==> config.mk <==
export PLATFORM = asap7
export DESIGN_NAME = interrupt_sequencer
export DESIGN_NICKNAME = d
export VERILOG_FILES = /design/src/rtl/interrupt_sequencer_pkg.sv /design/src/rtl/status_push_fmt.sv /design/src/rtl/interrupt_sequencer.sv
export SDC_FILE = /design/constraint.sdc
export NUM_CORES = 1
export LEC_CHECK = 0
export ABC_AREA = 0
export BUFFER_PORTS_ARGS = -buffer_cell BUFx3_ASAP7_75t_R
export CORE_MARGIN = 1
export CORE_UTILIZATION = 48
export CORNER = TC
export DETAILED_ROUTE_END_ITERATION = 8
export GPL_TIMING_DRIVEN = 0
export HOLD_SLACK_MARGIN = 3.0
export PLACE_DENSITY = 0.88
export SKIP_LAST_GASP = 1
export SLEW_MARGIN = 20
export SYNTH_ARGS = -nofsm -noshare
export SYNTH_HDL_FRONTEND = slang
export SYNTH_SLANG_ARGS = --single-unit
==> constraint.sdc <==
# times in ps, capacitances in fF
create_clock -name clk_ph1 -period 480 [get_ports clk_ph1]
set_input_delay 24 -clock clk_ph1 [delete_from_list [all_inputs] [get_ports clk_ph1]]
set_output_delay 24 -clock clk_ph1 [all_outputs]
set_load 1 [all_outputs]
==> src/rtl/interrupt_sequencer_pkg.sv <==
// Shared definitions for the interrupt/reset entry sequencer.
//   - state encoding (localparam codes of type state_t)
//   - sequence kind enum (reset / nmi / brk / irq)
//   - default vector addresses, stack page, BRK opcode
package interrupt_sequencer_pkg;

  typedef logic [2:0] state_t;

  localparam state_t StIdle    = 3'd0;
  localparam state_t StDummy   = 3'd1;
  localparam state_t StPushPch = 3'd2;
  localparam state_t StPushPcl = 3'd3;
  localparam state_t StPushP   = 3'd4;
  localparam state_t StVecLo   = 3'd5;
  localparam state_t StVecHi   = 3'd6;
  // Held while rst is low; leaves into a RESET sequence on the first edge after release.
  localparam state_t StRstPend = 3'd7;

  typedef enum logic [1:0] {
    KindReset = 2'd0,
    KindNmi   = 2'd1,
    KindBrk   = 2'd2,
    KindIrq   = 2'd3
  } kind_e;

  localparam logic [15:0] VEC_NMI    = 16'hFFFA;
  localparam logic [15:0] VEC_RST    = 16'hFFFC;
  localparam logic [15:0] VEC_IRQ    = 16'hFFFE;
  localparam logic [7:0]  STACK_PAGE = 8'h01;
  localparam logic [7:0]  OP_BRK     = 8'h00;

endpackage

==> src/rtl/status_push_fmt.sv <==
// Formats the status byte pushed during an interrupt/reset sequence.
//   p           - live status register
//   brk         - 1 when the sequence is a BRK (sets the B bit)
//   status_byte - p with bit5 forced to 1 and bit4 = brk
module status_push_fmt (
  input  logic [7:0] p,
  input  logic       brk,
  output logic [7:0] status_byte
);

  assign status_byte = {p[7:6], 1'b1, brk, p[3:0]};

endmodule

==> src/rtl/interrupt_sequencer.sv <==
// Six-cycle interrupt / BRK / reset entry sequencer.
// Inputs : clk_ph1, rst (async, active low), nmi_pend, irq_pend, brk_op, fetch_cycle,
//          pc, p, sp, din
// Outputs: addr, dout, rw (1 = read), sp_dec, pc_load, pc_val, i_set, nmi_clr, irq_clr, busy
module interrupt_sequencer
  import interrupt_sequencer_pkg::*;
#(
  parameter logic [15:0] VecNmi = VEC_NMI,
  parameter logic [15:0] VecRst = VEC_RST,
  parameter logic [15:0] VecIrq = VEC_IRQ
) (
  input  logic        clk_ph1,
  input  logic        rst,
  input  logic        nmi_pend,
  input  logic        irq_pend,
  input  logic        brk_op,
  input  logic        fetch_cycle,
  input  logic [15:0] pc,
  input  logic [7:0]  p,
  input  logic [7:0]  sp,
  input  logic [7:0]  din,
  output logic [15:0] addr,
  output logic [7:0]  dout,
  output logic        rw,
  output logic        sp_dec,
  output logic        pc_load,
  output logic [15:0] pc_val,
  output logic        i_set,
  output logic        nmi_clr,
  output logic        irq_clr,
  output logic        busy
);

  state_t      state_q, state_d;
  kind_e       kind_q, kind_d;
  logic [7:0]  vec_lo_q, vec_lo_d;
  logic [7:0]  status_byte;
  logic [15:0] vector;
  logic        start;

  assign start = fetch_cycle & (nmi_pend | brk_op | irq_pend);

  status_push_fmt u_status_push_fmt (
    .p           (p),
    .brk         (kind_q == KindBrk),
    .status_byte (status_byte)
  );

  // Kind is rewritten to NMI on a hijack, so the vector and clear pulses follow it.
  always_comb begin
    unique case (kind_q)
      KindNmi:   vector = VecNmi;
      KindReset: vector = VecRst;
      default:   vector = VecIrq;
    endcase
  end

  always_comb begin
    state_d  = state_q;
    kind_d   = kind_q;
    vec_lo_d = vec_lo_q;
    unique case (state_q)
      StIdle: begin
        if (start) begin
          state_d = StDummy;
          if (nmi_pend)    kind_d = KindNmi;
          else if (brk_op) kind_d = KindBrk;
          else             kind_d = KindIrq;
        end
      end
      StRstPend: begin
        state_d = StDummy;
        kind_d  = KindReset;
      end
      StDummy:   state_d = StPushPch;
      StPushPch: state_d = StPushPcl;
      StPushPcl: state_d = StPushP;
      StPushP: begin
        state_d = StVecLo;
        // NMI hijack: decided once, on entry to VEC_LO.
        if ((kind_q == KindBrk || kind_q == KindIrq) && nmi_pend) kind_d = KindNmi;
      end
      StVecLo: begin
        state_d  = StVecHi;
        vec_lo_d = din;
      end
      StVecHi:   state_d = StIdle;
      default:   state_d = StRstPend;
    endcase
  end

  always_ff @(posedge clk_ph1 or negedge rst) begin
    if (!rst) begin
      state_q  <= StRstPend;
      kind_q   <= KindReset;
      vec_lo_q <= 8'h00;
    end else begin
      state_q  <= state_d;
      kind_q   <= kind_d;
      vec_lo_q <= vec_lo_d;
    end
  end

  always_comb begin
    addr    = pc;
    dout    = 8'h00;
    rw      = 1'b1;
    sp_dec  = 1'b0;
    pc_load = 1'b0;
    pc_val  = {din, vec_lo_q};
    i_set   = 1'b0;
    nmi_clr = 1'b0;
    irq_clr = 1'b0;
    busy    = 1'b1;
    unique case (state_q)
      StIdle:    busy = 1'b0;
      StRstPend: addr = 16'h0000;
      StDummy:   ;
      StPushPch, StPushPcl, StPushP: begin
        addr   = {STACK_PAGE, sp};
        sp_dec = 1'b1;
        // Reset walks the stack pointer but suppresses the writes.
        rw     = (kind_q == KindReset);
        if (state_q == StPushPch)      dout = pc[15:8];
        else if (state_q == StPushPcl) dout = pc[7:0];
        else                           dout = status_byte;
      end
      StVecLo: begin
        addr  = vector;
        i_set = 1'b1;
      end
      StVecHi: begin
        addr    = vector + 16'd1;
        pc_load = 1'b1;
        nmi_clr = (kind_q == KindNmi);
        irq_clr = (kind_q == KindIrq);
      end
      default: ;
    endcase
  end

endmodule

## After elaboration in Yosys (flattened, before gate mapping)

Index checks and enable logic that the tools add are counted.
Widths: inputs -> output; s select.

| cells by class | value |
|---|---|
| add/sub/neg operators | 1 |
| equal/unequal tests | 12 |
| muxes and demuxes | 19 |
| bitwise logic cells | 3 |
| reductions and logical operators | 7 |

Operators by type and width:

| operator | count |
|---|---|
| $pmux 16 s4 | 1 |
| $mux 8 | 3 |
| $pmux 3 s8 | 1 |
| $add 16x1->16 const B | 1 |
| $eq 3x3->1 const B | 4 |
| $mux 1 | 8 |
| $eq 3x2->1 const B | 2 |
| $mux 2 | 3 |
| $pmux 2 s3 | 1 |
| $pmux 3 s2 | 1 |
| $eq 2x2->1 const B | 2 |
| $ne 2x2->1 const B | 2 |
| $eq 3x1->1 const B | 1 |
| $logic_not 3->1 | 1 |
| $mux 3 | 1 |
| $reduce_and 3->1 | 1 |
| $reduce_bool 3->1 | 1 |
| $reduce_or 3->1 | 1 |
| $eq 2x1->1 const B | 1 |
| $logic_not 2->1 | 1 |
| $or 1x1->1 | 2 |
| $and 1x1->1 | 1 |
| $logic_and 1x1->1 | 1 |
| $logic_or 1x1->1 | 1 |

| word-level totals | value |
|---|---|
| register bits after elaboration | 13 |
| word-level logic and storage cells | 45 |

## Longest topological paths before layout

Gate-level depths: netlist of run 1.

| depth | value |
|---|---|
| depth after elaboration | 5 |
| depth in mapped cells | 6 |
| gate-level depth less buffers | 4 |

## Hierarchy

A second synthesis of run 1 with hierarchy kept.

| unflattened totals | value |
|---|---|
| cells, all modules | 177 |
| area, all modules | 19.348 um^2 |

Modules (own cells, without submodules):

| module | times used | cells each | area each (um^2) | seq. area each (um^2) |
|---|---|---|---|---|
| interrupt_sequencer | 1 | 168 | 18.721 | 4.928 |
| status_push_fmt | 1 | 9 | 0.627 | 0.000 |

## Worst setup path before layout of run 1

No wires, ideal clock.

| path | value |
|---|---|
| path kind | reg2out |
| start | register state_q[0] |
| end | output port addr[1] |
| arrival time | 214.7 ps |
| slack | 241.3 ps |
| stages on the path, launching flop included | 7 |
| buffers on the path | 2 |
| cells stage by stage | DFFASRHQNx1 BUFx6f NAND2x2 NOR2x2 OR2x2 BUFx6f AO222x2 |

| between the ends | value |
|---|---|
| longest elaborated chain between the ends | 3 |
| elaborated cells on any way between the ends | 8 |
| those cells by class | eq/ne (6); mux (1); reduce/logical (1) |

RTL lines:

| what | RTL line | RTL |
|---|---|---|
| from (decl) | interrupt_sequencer.sv:34 | `state_t state_q, state_d;` |
| from (signal assigned) | interrupt_sequencer.sv:94 | `state_q <= StRstPend;` |
| from (signal assigned) | interrupt_sequencer.sv:98 | `state_q <= state_d;` |
| $eq 3x2->1 / $eq 3x3->1 (equally long branches) | interrupt_sequencer.sv:115 | `unique case (state_q)` |
| $reduce_or 3->1 | interrupt_sequencer.sv:115 |  |
| $pmux 16 s4 (*) | interrupt_sequencer.sv:115 |  |
| to (decl) | interrupt_sequencer.sv:22 | `output logic [15:0] addr,` |

Mark *: on every way between the ends. The rest lies on a longest branch, timed or not.

## Worst setup path after layout of run 1

| path | value |
|---|---|
| start | register state_q[1] |
| end | output port addr[1] |

The elaborated chain is that of the path after synthesis.

==> results of run 1 <==
## cells in the mapped netlist
master       count
AND2x2          25
AND3x1           2
AND4x1           1
AO21x1          38
AO222x2          2
AO22x1           1
AO32x1           8
AOI21x1          2
BUFx2           14
BUFx3            1
BUFx6f           3
DFFASRHQNx1     13
INVx1           18
INVx2            1
INVx3            1
NAND2x1          5
NAND2x2          1
NOR2x1           1
NOR2x2           1
OA211x2          9
OA21x2           3
OA31x2           2
OAI21x1          1
OR2x2            3
OR3x1            5
TIEHIx1          1
## worst max-delay path by stage
stage | depth (start not counted) | to
final | 7 | addr[1]
after global routing | 7 | addr[2]
after CTS | 7 | addr[1]
after detailed placement | 7 | addr[1]
after global placement | 7 | addr[1]
after floorplan | 6 | addr[1]
## worst max-delay path, delay by kind of cell (launching register included)
family	cells	cell delay, ps
simple gates	3	81
compound gates	1	42
flops	1	64
buf+inv	3	64
## cells by family after synthesis
group / count (synthesis) / synth area share [%]
flops: 13 / 26.9
compound gates: 66 / 37.6
other cells: 1 / 0.239
buf+inv: 38 / 13.5
simple gates: 44 / 21.8
## flip-flops by register name, summed over array words and instances (netlist names)
register	cells
kind_q	2
state_q	3
vec_lo_q	8
## per-layer routing
metal / part of all wire (%) / GRT usage [%] / up-vias
M7: 0 / 0 / -
M6: 0 / 0 / 0
M5: 11 / 5.91 / 0
M4: 12 / 4.40 / 70
M3: 44 / 18.2 / 176
M2: 33 / 20.4 / 987
M1: - / - / 774
## power by group
part           leakage (nW)  switching (mW)  internal, mW  total [mW]
Combinational          22.8           0.126         0.168       0.295
Sequential             2.19         0.00814        0.0502      0.0584
Clock                 0.273         0.00993       0.00845      0.0184
## area by class of cell
cell class	count	area share [%]
tap	44	4.42
inverter	20	3.17
timing repair buffer	100	29.7
multi-input combinational	110	37.5
tie	13	1.96
clock buffer	4	1.01
sequential	13	17.0
buffer	18	5.33
==> metrics.txt, run 1 <==
status complete, no violations; Placed Cells 308; syn avg cell area 0.113 um^2; multi-input logic area 10.9 um^2; global-route wire length before repair 860 um; Fin. Hold Viols 0; Setup TNS Final 0 ps; wl on M2 181 um; Sink Count 13; die width 8.17 um; Synthesis Warnings 1; synth top area cells DFFASRHQNx1, AO21x1, AND2x2; post-layout instance area 29.0 um^2; final core utilization 80.0%; Final HPWL DP 431 um; RSZ-0062 raised after global routing false; Slew HR 80.2%; Slew @ Worst Pin 63.5 ps; setup bufs post-CTS 0; die height 8.17 um; Ports 93; Post-Place Cell Area 28.0 um^2; min Tclk post-route 320 ps; Worst Setup Slack, final 160 ps; Crit. End Element output port; critical path, cell by cell BUFx6f -> NAND2x2 -> NOR2x2 -> OR2x2 -> BUFx6f -> AO222x2 -> BUFx3; via count 2007; Pwr per Cell Area 12800 nW/um^2; leakage 25.3 nW; FF-to-FF End kind_q[0]$_DFFE_PN0P_; die area 66.8 um^2; crit-path max cell delay 64 ps; total power 371 uW; area grow syn2layout 58.5%; CP max FO 9; CP Launch Type flop; post-synth top area share 26.9%; worst r2r src state_q[2]$_DFFE_PN1P_; Resize count post-CTS 0; Core ar. 36.2 um^2; drt drc 0; commonest non-fill, non-tap cell in the layout BUFx3; M3 Routed Length 240 um; M4 Wirelength 64 um; Worst R2R Setup Slack 230 ps; Hold WS 12.7 ps; fmax 3120 MHz; Pins Over Slew Limit 0; CTS Hold Buffers Added 10; Clock Pin Slew Worst Setup and Hold Paths 24 ps; Synth area leader DFFASRHQNx1; Top cell by count, worst path BUFx6f; vias in the first global route 1885; maximum VDD drop 3720 uV; share of cells above drive strength 1 61.2%; TritonCTS clock tree built; CTS Buffer Depth 2; Crit path arrival time 296 ps; Hold Crit Class primary input to async pin; Worst Reg-to-Reg Cells 5; total grt overflow 0; Yosys cell types 26; DRT antenna net count 0; Post-Syn Instances 162; drt via density 6.23; Finish-stage setup viols 0; Crit Path Class flop to output port; fillers 197; gp weighted congestion 0.524; Worst Setup SP state_q[1]$_DFFE_PN1P_; row count 22; CTS buffer count 3; Cell Area, Synth 18.3 um^2; H-Tree Depth 1; storage element area 4.93 um^2; clock skew 3.22 ps; Nets 325; Final period util 66.7%; CP max stage cell DFFASRHQNx1; dpl ws 211 ps; share of the yosys chip area belonging to registers 26.9%; CTS root buffer BUFx2; diode count 0; number of register bits inferred by synthesis 13; routed length per instance 1.69 um; Initial Util 50.5%; all-layer global routing usage 9.86%; final std cells w/o fill 322; most frequent cells in the layout BUFx3, AO21x1, BUFx2; drt first pass iters 4; final WL 545 um; Port-buffer cells 90; CP Data Required Time 456 ps; clock latency on the worst-skew pair 41 ps; largest net degree at the start of global routing 14; Iter 0 DRT Violations 37; max_cap viols 0
(Power assumes the default switching activity.)
==> inputs of run 2 (changes only) <==
- CORE_UTILIZATION: 48 -> 40
- PLACE_DENSITY: 0.88 -> 0.78
- clock period: 480 -> 270 ps (I/O delays scaled with it)
==> metrics.txt, run 2 (synthesized netlist as in run 1, its figures left out) <==
min Tclk post-route 278 ps; Crit Path Class flop to output port (unchanged); max_cap viols 0 (unchanged); via count 2028 (was 2007); crit-path max cell delay 63 ps (was 64 ps); Crit. End Element output port (unchanged); Hold Crit Class primary input to flop (was primary input to async pin); die area 76.8 um^2 (was 66.8 um^2); Clock Pin Slew Worst Setup and Hold Paths 24 ps (about the same); CP max FO 8 (was 9); Final HPWL DP 434 um (was 431 um); total grt overflow 0 (unchanged); Buf+Inv Stages, Crit Path 3 (unchanged); Worst Setup Slack, final -8.24 ps (was 160 ps); final WL 554 um (was 545 um); most frequent cells in the layout BUFx3, AO21x1, BUFx2 (unchanged); Pwr per Cell Area 23700 nW/um^2 (was 12800 nW/um^2); Port-buffer cells 90 (unchanged); drt first pass iters 4 (unchanged); H-Tree Depth 1 (unchanged); Initial Util 42.2% (was 50.5%); Nets 338 (was 325); CTS Buffer Depth 2 (unchanged); Largest regs vec_lo_q: 8 flops, state_q: 3 flops, kind_q: 2 flops (unchanged); clock skew 3.48 ps (was 3.22 ps); die height 8.76 um (was 8.17 um); status complete, but fails checks (was complete, no violations); fillers 240 (was 197); Pins Over Slew Limit 0 (unchanged); violated checks negative setup slack; share of cells above drive strength 1 64.3% (was 61.2%); largest net degree at the start of global routing 14 (unchanged); DRT antenna net count 0 (unchanged); maximum VDD drop 4770 uV (was 3720 uV); Slew HR 80.3% (was 80.2%); CTS buffer count 3 (unchanged); Hold WS 6.75 ps (was 12.7 ps); Fin. Hold Viols 0 (unchanged); TritonCTS clock tree built (unchanged); vias in the first global route 1950 (was 1885); fmax 3590 MHz; row count 24 (was 22); all-layer global routing usage 9.01% (was 9.86%); Core ar. 43.4 um^2 (was 36.2 um^2); Iter 0 DRT Violations 24 (was 37); clock latency on the worst-skew pair 42 ps (was 41 ps); Top reg by flops vec_lo_q (unchanged); area grow syn2layout 73.3% (was 58.5%); CP top delay family compound AO/OA/AOI/OAI gates (was simple AND/OR/NAND/NOR gates); CTS root buffer BUFx2 (unchanged); Worst Reg-to-Reg Cells 6 (was 5); storage element area 4.93 um^2 (unchanged); CP Launch Type flop (unchanged); RSZ-0062 raised after global routing true (was false); global-route wire length before repair 897 um (was 860 um); leakage 29.5 nW (was 25.3 nW); Hold Path Depth 3; drt via density 5.98 (was 6.23); die width 8.76 um (was 8.17 um); commonest non-fill, non-tap cell in the layout BUFx3 (unchanged); routed length per instance 1.63 um (was 1.69 um); max reg flops 8 (unchanged); Final period util 103%; Crit path arrival time 265 ps (was 296 ps); Worst Setup SP state_q[1]$_DFFE_PN1P_ (unchanged); dpl ws 9.87 ps (was 211 ps); drt drc 0 (unchanged); Finish-stage setup viols 15 (was 0); gp weighted congestion 0.552 (was 0.524); worst r2r src state_q[1]$_DFFE_PN1P_ (was state_q[2]$_DFFE_PN1P_); min-delay src din[0]; Ports 93 (unchanged); Slew @ Worst Pin 63.1 ps (was 63.5 ps); CP max stage cell DFFASRHQNx1 (unchanged); multi-input logic area 11.4 um^2 (was 10.9 um^2); CP Data Required Time 257 ps (was 456 ps); Sink Count 13 (unchanged); Critical Path Stages 6 (was 7); diode count 0 (unchanged); critical path, cell by cell BUFx6f -> BUFx12f -> NAND2x2 -> AOI21x1 -> AO222x2 -> BUFx3 (was BUFx6f -> NAND2x2 -> NOR2x2 -> OR2x2 -> BUFx6f -> AO222x2 -> BUFx3)
==> run 2: worst paths after layout <==
kind / end / slack, ps
setup / recovery: addr[1] / -8
hold / removal: vec_lo_q[0]$_DFFE_PN0P_ / 7
setup reg to reg: kind_q[0]$_DFFE_PN0P_ / 26
hold reg to reg: vec_lo_q[4]$_DFFE_PN0P_ / 85
max in group asynchronous: state_q[2]$_DFFE_PN1P_ / 210
min in group asynchronous: kind_q[0]$_DFFE_PN0P_ / 16
==> run 2: worst min-delay path, cell delays in order <==
cell and delay, ps:
BUFx2 15, BUFx3 17, AO21x1 20
==> run 2: what timing repair did <==
| action | 4_1_cts | 5_1_grt |
|---|---|---|
| pin swaps | 16 | 6 |
| hold endpoints to repair | 21 | 0 |
| hold buffers | 11 | 0 |
| cloned | 0 | 1 |
| endpoints found under the setup margin | 22 | 19 |
| setup buffers | 11 | 1 |
| gates resized for setup | 25 | 2 |
==> run 2: per-stage QoR <==
step | total power, mW | cell area [um^2] | instances | utilization [%] | TNS (ps)
after floorplan | 0.443 | 18.8 | 174 | - | 0
after global placement | 0.624 | 28.1 | 312 | 64.8 | 0
after detailed placement | 0.627 | 28.1 | 312 | 64.8 | 0
after CTS | 0.739 | 31.3 | 337 | 72.2 | -23.5
after global routing | 0.779 | 31.7 | 339 | 73.1 | -160
final | 0.750 | 31.7 | 339 | 73.1 | -39.3
==> run 2: where the power goes <==
part	switching, mW	total, mW	internal (mW)
combinational	0.251	0.616	0.365
clock	0.0180	0.0331	0.0150
sequential	0.0117	0.101	0.0893
==> run 2: per-layer routing <==
layer	vias to the layer above	GRT usage (%)	routed length, um
M6	0	0	0
M4	35	6.65	90
M1	800	-	-
M2	1052	17.2	188
M7	-	0	0
M5	0	3.76	31
M3	141	16.8	243
==> run 2: layout make-up <==
type,instances,share of cell area (%)
multi-input combinational,110,35.9
timing repair buffer,114,32.5
sequential,13,15.5
buffer,17,5.79
tap,48,4.41
inverter,20,3.17
tie,13,1.79
clock buffer,4,0.920
==> inputs of run 3 (changes only) <==
- MAX_ROUTING_LAYER: default -> M5
==> metrics.txt, run 3 (synthesized netlist as in run 1, its figures left out) <==
final WL 553 um (was 554 um); RSZ-0062 raised after global routing true (unchanged); Iter 0 DRT Violations 14 (was 24); largest net degree at the start of global routing 14 (unchanged); Fin. Hold Viols 0 (unchanged); drt first pass iters 4 (unchanged); min Tclk post-route 277 ps (was 278 ps); Final HPWL DP 434 um (unchanged); Critical Path Stages 6 (unchanged); worst r2r src state_q[1]$_DFFE_PN1P_ (unchanged); FF-to-FF End kind_q[0]$_DFFE_PN0P_ (unchanged); wl on M2 204 um (was 188 um); die width 8.76 um (unchanged); Post-Place Cell Area 28.1 um^2 (unchanged); CP Launch Type flop (unchanged); Worst Reg-to-Reg Cells 6 (unchanged); final core utilization 73.2% (was 73.1%); TritonCTS clock tree built (unchanged); Largest regs vec_lo_q: 8 flops, state_q: 3 flops, kind_q: 2 flops (unchanged); fillers 240 (unchanged); Crit. End Element output port (unchanged); Clk network pwr share 4.4% (about the same); CP max FO 8 (unchanged); net switching power 280 uW (was 281 uW); sw frac 37.3% (was 37.4%); Crit Path Class flop to output port (unchanged); Worst Setup Slack, final -7.15 ps (was -8.24 ps); Top reg by flops vec_lo_q (unchanged); total grt overflow 0 (unchanged); Pins Over Slew Limit 0 (unchanged); Hold Crit Class primary input to flop (unchanged); CTS Buffer Depth 2 (unchanged); via count 1998 (was 2028); hold endpoint vec_lo_q[0]$_DFFE_PN0P_ (unchanged); final std cells w/o fill 339 (unchanged); Hold Path Depth 3 (unchanged); Core ar. 43.4 um^2 (unchanged); leakage 29.6 nW (was 29.5 nW); diode count 0 (unchanged); global-route wire length before repair 895 um (was 897 um); DRT antenna net count 0 (unchanged); sequential share of power 13.5% (about the same); Gate power share 82.2% (was 82.1%); Worst R2R Setup Slack 26 ps (about the same); share of cells above drive strength 1 64.3% (unchanged); CTS buffer count 3 (unchanged); all-layer global routing usage 11.7% (was 9.01%); storage element area 4.93 um^2 (unchanged); CP top delay family compound AO/OA/AOI/OAI gates (unchanged); Max Used Layer M5 (unchanged); Ports 93 (unchanged); drt via density 5.89 (was 5.98); CTS root buffer BUFx2 (unchanged); H-Tree Depth 1 (unchanged); drt drc 0 (unchanged); multi-input logic area 11.4 um^2 (unchanged); Nets 338 (unchanged); row count 24 (unchanged); Slew HR 80.3% (about the same); Sink Count 13 (unchanged); Placed Cells 312 (unchanged); clock latency on the worst-skew pair 41 ps (was 42 ps); dpl ws 9.80 ps (was 9.87 ps); vias in the first global route 1950 (unchanged); CP max stage cell DFFASRHQNx1 (unchanged); die area 76.8 um^2 (unchanged); area grow syn2layout 73.5% (was 73.3%); Crit path arrival time 264 ps (was 265 ps); max_cap viols 0 (unchanged); min-delay src din[0] (unchanged); Setup TNS Final -31.1 ps (was -39.3 ps); CP Data Required Time 257 ps (about the same); status complete, but fails checks (unchanged); Clock Pin Slew Worst Setup and Hold Paths 24 ps (about the same); M3 Routed Length 246 um (was 243 um); Finish-stage setup viols 9 (was 15); violated checks negative setup slack (unchanged); maximum VDD drop 4730 uV (was 4770 uV); max reg flops 8 (unchanged); Final period util 103% (about the same); Pint 470 uW (was 469 uW); Port-buffer cells 90 (unchanged); M4 Wirelength 74 um (was 90 um); routed length per instance 1.63 um (about the same); Buf+Inv Stages, Crit Path 3 (unchanged); die height 8.76 um (unchanged); Slew @ Worst Pin 63.1 ps (about the same); crit-path max cell delay 63 ps (about the same); gp weighted congestion 0.629 (was 0.552); Initial Util 42.2% (unchanged); fmax 3610 MHz (was 3590 MHz); Pwr per Cell Area 23600 nW/um^2 (was 23700 nW/um^2); commonest non-fill, non-tap cell in the layout BUFx3 (unchanged); post-layout instance area 31.7 um^2 (about the same); most frequent cells in the layout BUFx3, AO21x1, BUFx2 (unchanged); critical path, cell by cell BUFx6f -> BUFx12f -> NAND2x2 -> AOI21x1 -> AO222x2 -> BUFx3 (unchanged); clock skew 3.32 ps (was 3.48 ps)
==> run 3: cell count changes in the layout (fill, tap and decap cells not counted) <==
cell / delta
BUFx4f: -1
BUFx6f: +1
==> run 3: repair_timing <==
action                                  4_1_cts  5_1_grt
hold buffers                                 11        0
pin swaps                                    17        6
gates cloned                                  0        1
endpoints found under the setup margin       23       19
setup buffers                                11        1
hold endpoints to repair                     21        0
resized for setup                            25        3
==> run 3: worst max-delay path by stage <==
stage	start	to	slack, ps
6_report	state_q[1]$_DFFE_PN1P_	addr[1]	-7
5_1_grt	state_q[1]$_DFFE_PN1P_	addr[1]	-16
4_1_cts	state_q[1]$_DFFE_PN1P_	addr[1]	-6
3_5_place_dp	state_q[0]$_DFFE_PN1P_	addr[1]	10
3_3_place_gp	state_q[0]$_DFFE_PN1P_	addr[1]	9
2_1_floorplan	state_q[2]$_DFFE_PN1P_	kind_q[0]$_DFFE_PN0P_	36
==> run 3: layer usage <==
layer	vias to the layer above	track usage [%]
M7	-	-
M6	0	-
M5	0	3.48
M4	31	4.99
M3	139	16.9
M2	1028	18.9
M1	800	-
==> run 3: layout make-up <==
cell class                 instances  share of cell area (%)
buffer                            17                    5.79
inverter                          20                    3.17
clock buffer                       4                   0.919
tie                               13                    1.79
timing repair buffer             114                    32.5
tap                               48                    4.41
multi-input combinational        110                    35.9
sequential                        13                    15.5
==> run 3: through the flow <==
step	power [mW]	hold slack (ps)
2_1_floorplan	0.443	-13.2
3_3_place_gp	0.624	14.6
3_5_place_dp	0.627	14.9
4_1_cts	0.739	5.76
5_1_grt	0.780	4.85
6_report	0.750	7.23
==> run 3: power by group through the flow <==
stage / clock network [mW] / registers (mW) / logic, mW
floorplan: 0 / 0.103 / 0.339
global placement: 0 / 0.105 / 0.519
detailed placement: 0 / 0.105 / 0.521
CTS: 0.0337 / 0.103 / 0.602
global route: 0.0352 / 0.102 / 0.642
finish: 0.0327 / 0.101 / 0.617
==> run 3: worst min-delay path, stage by stage <==
cell    delay [ps]
BUFx2           15
BUFx3           17
AO21x1          20
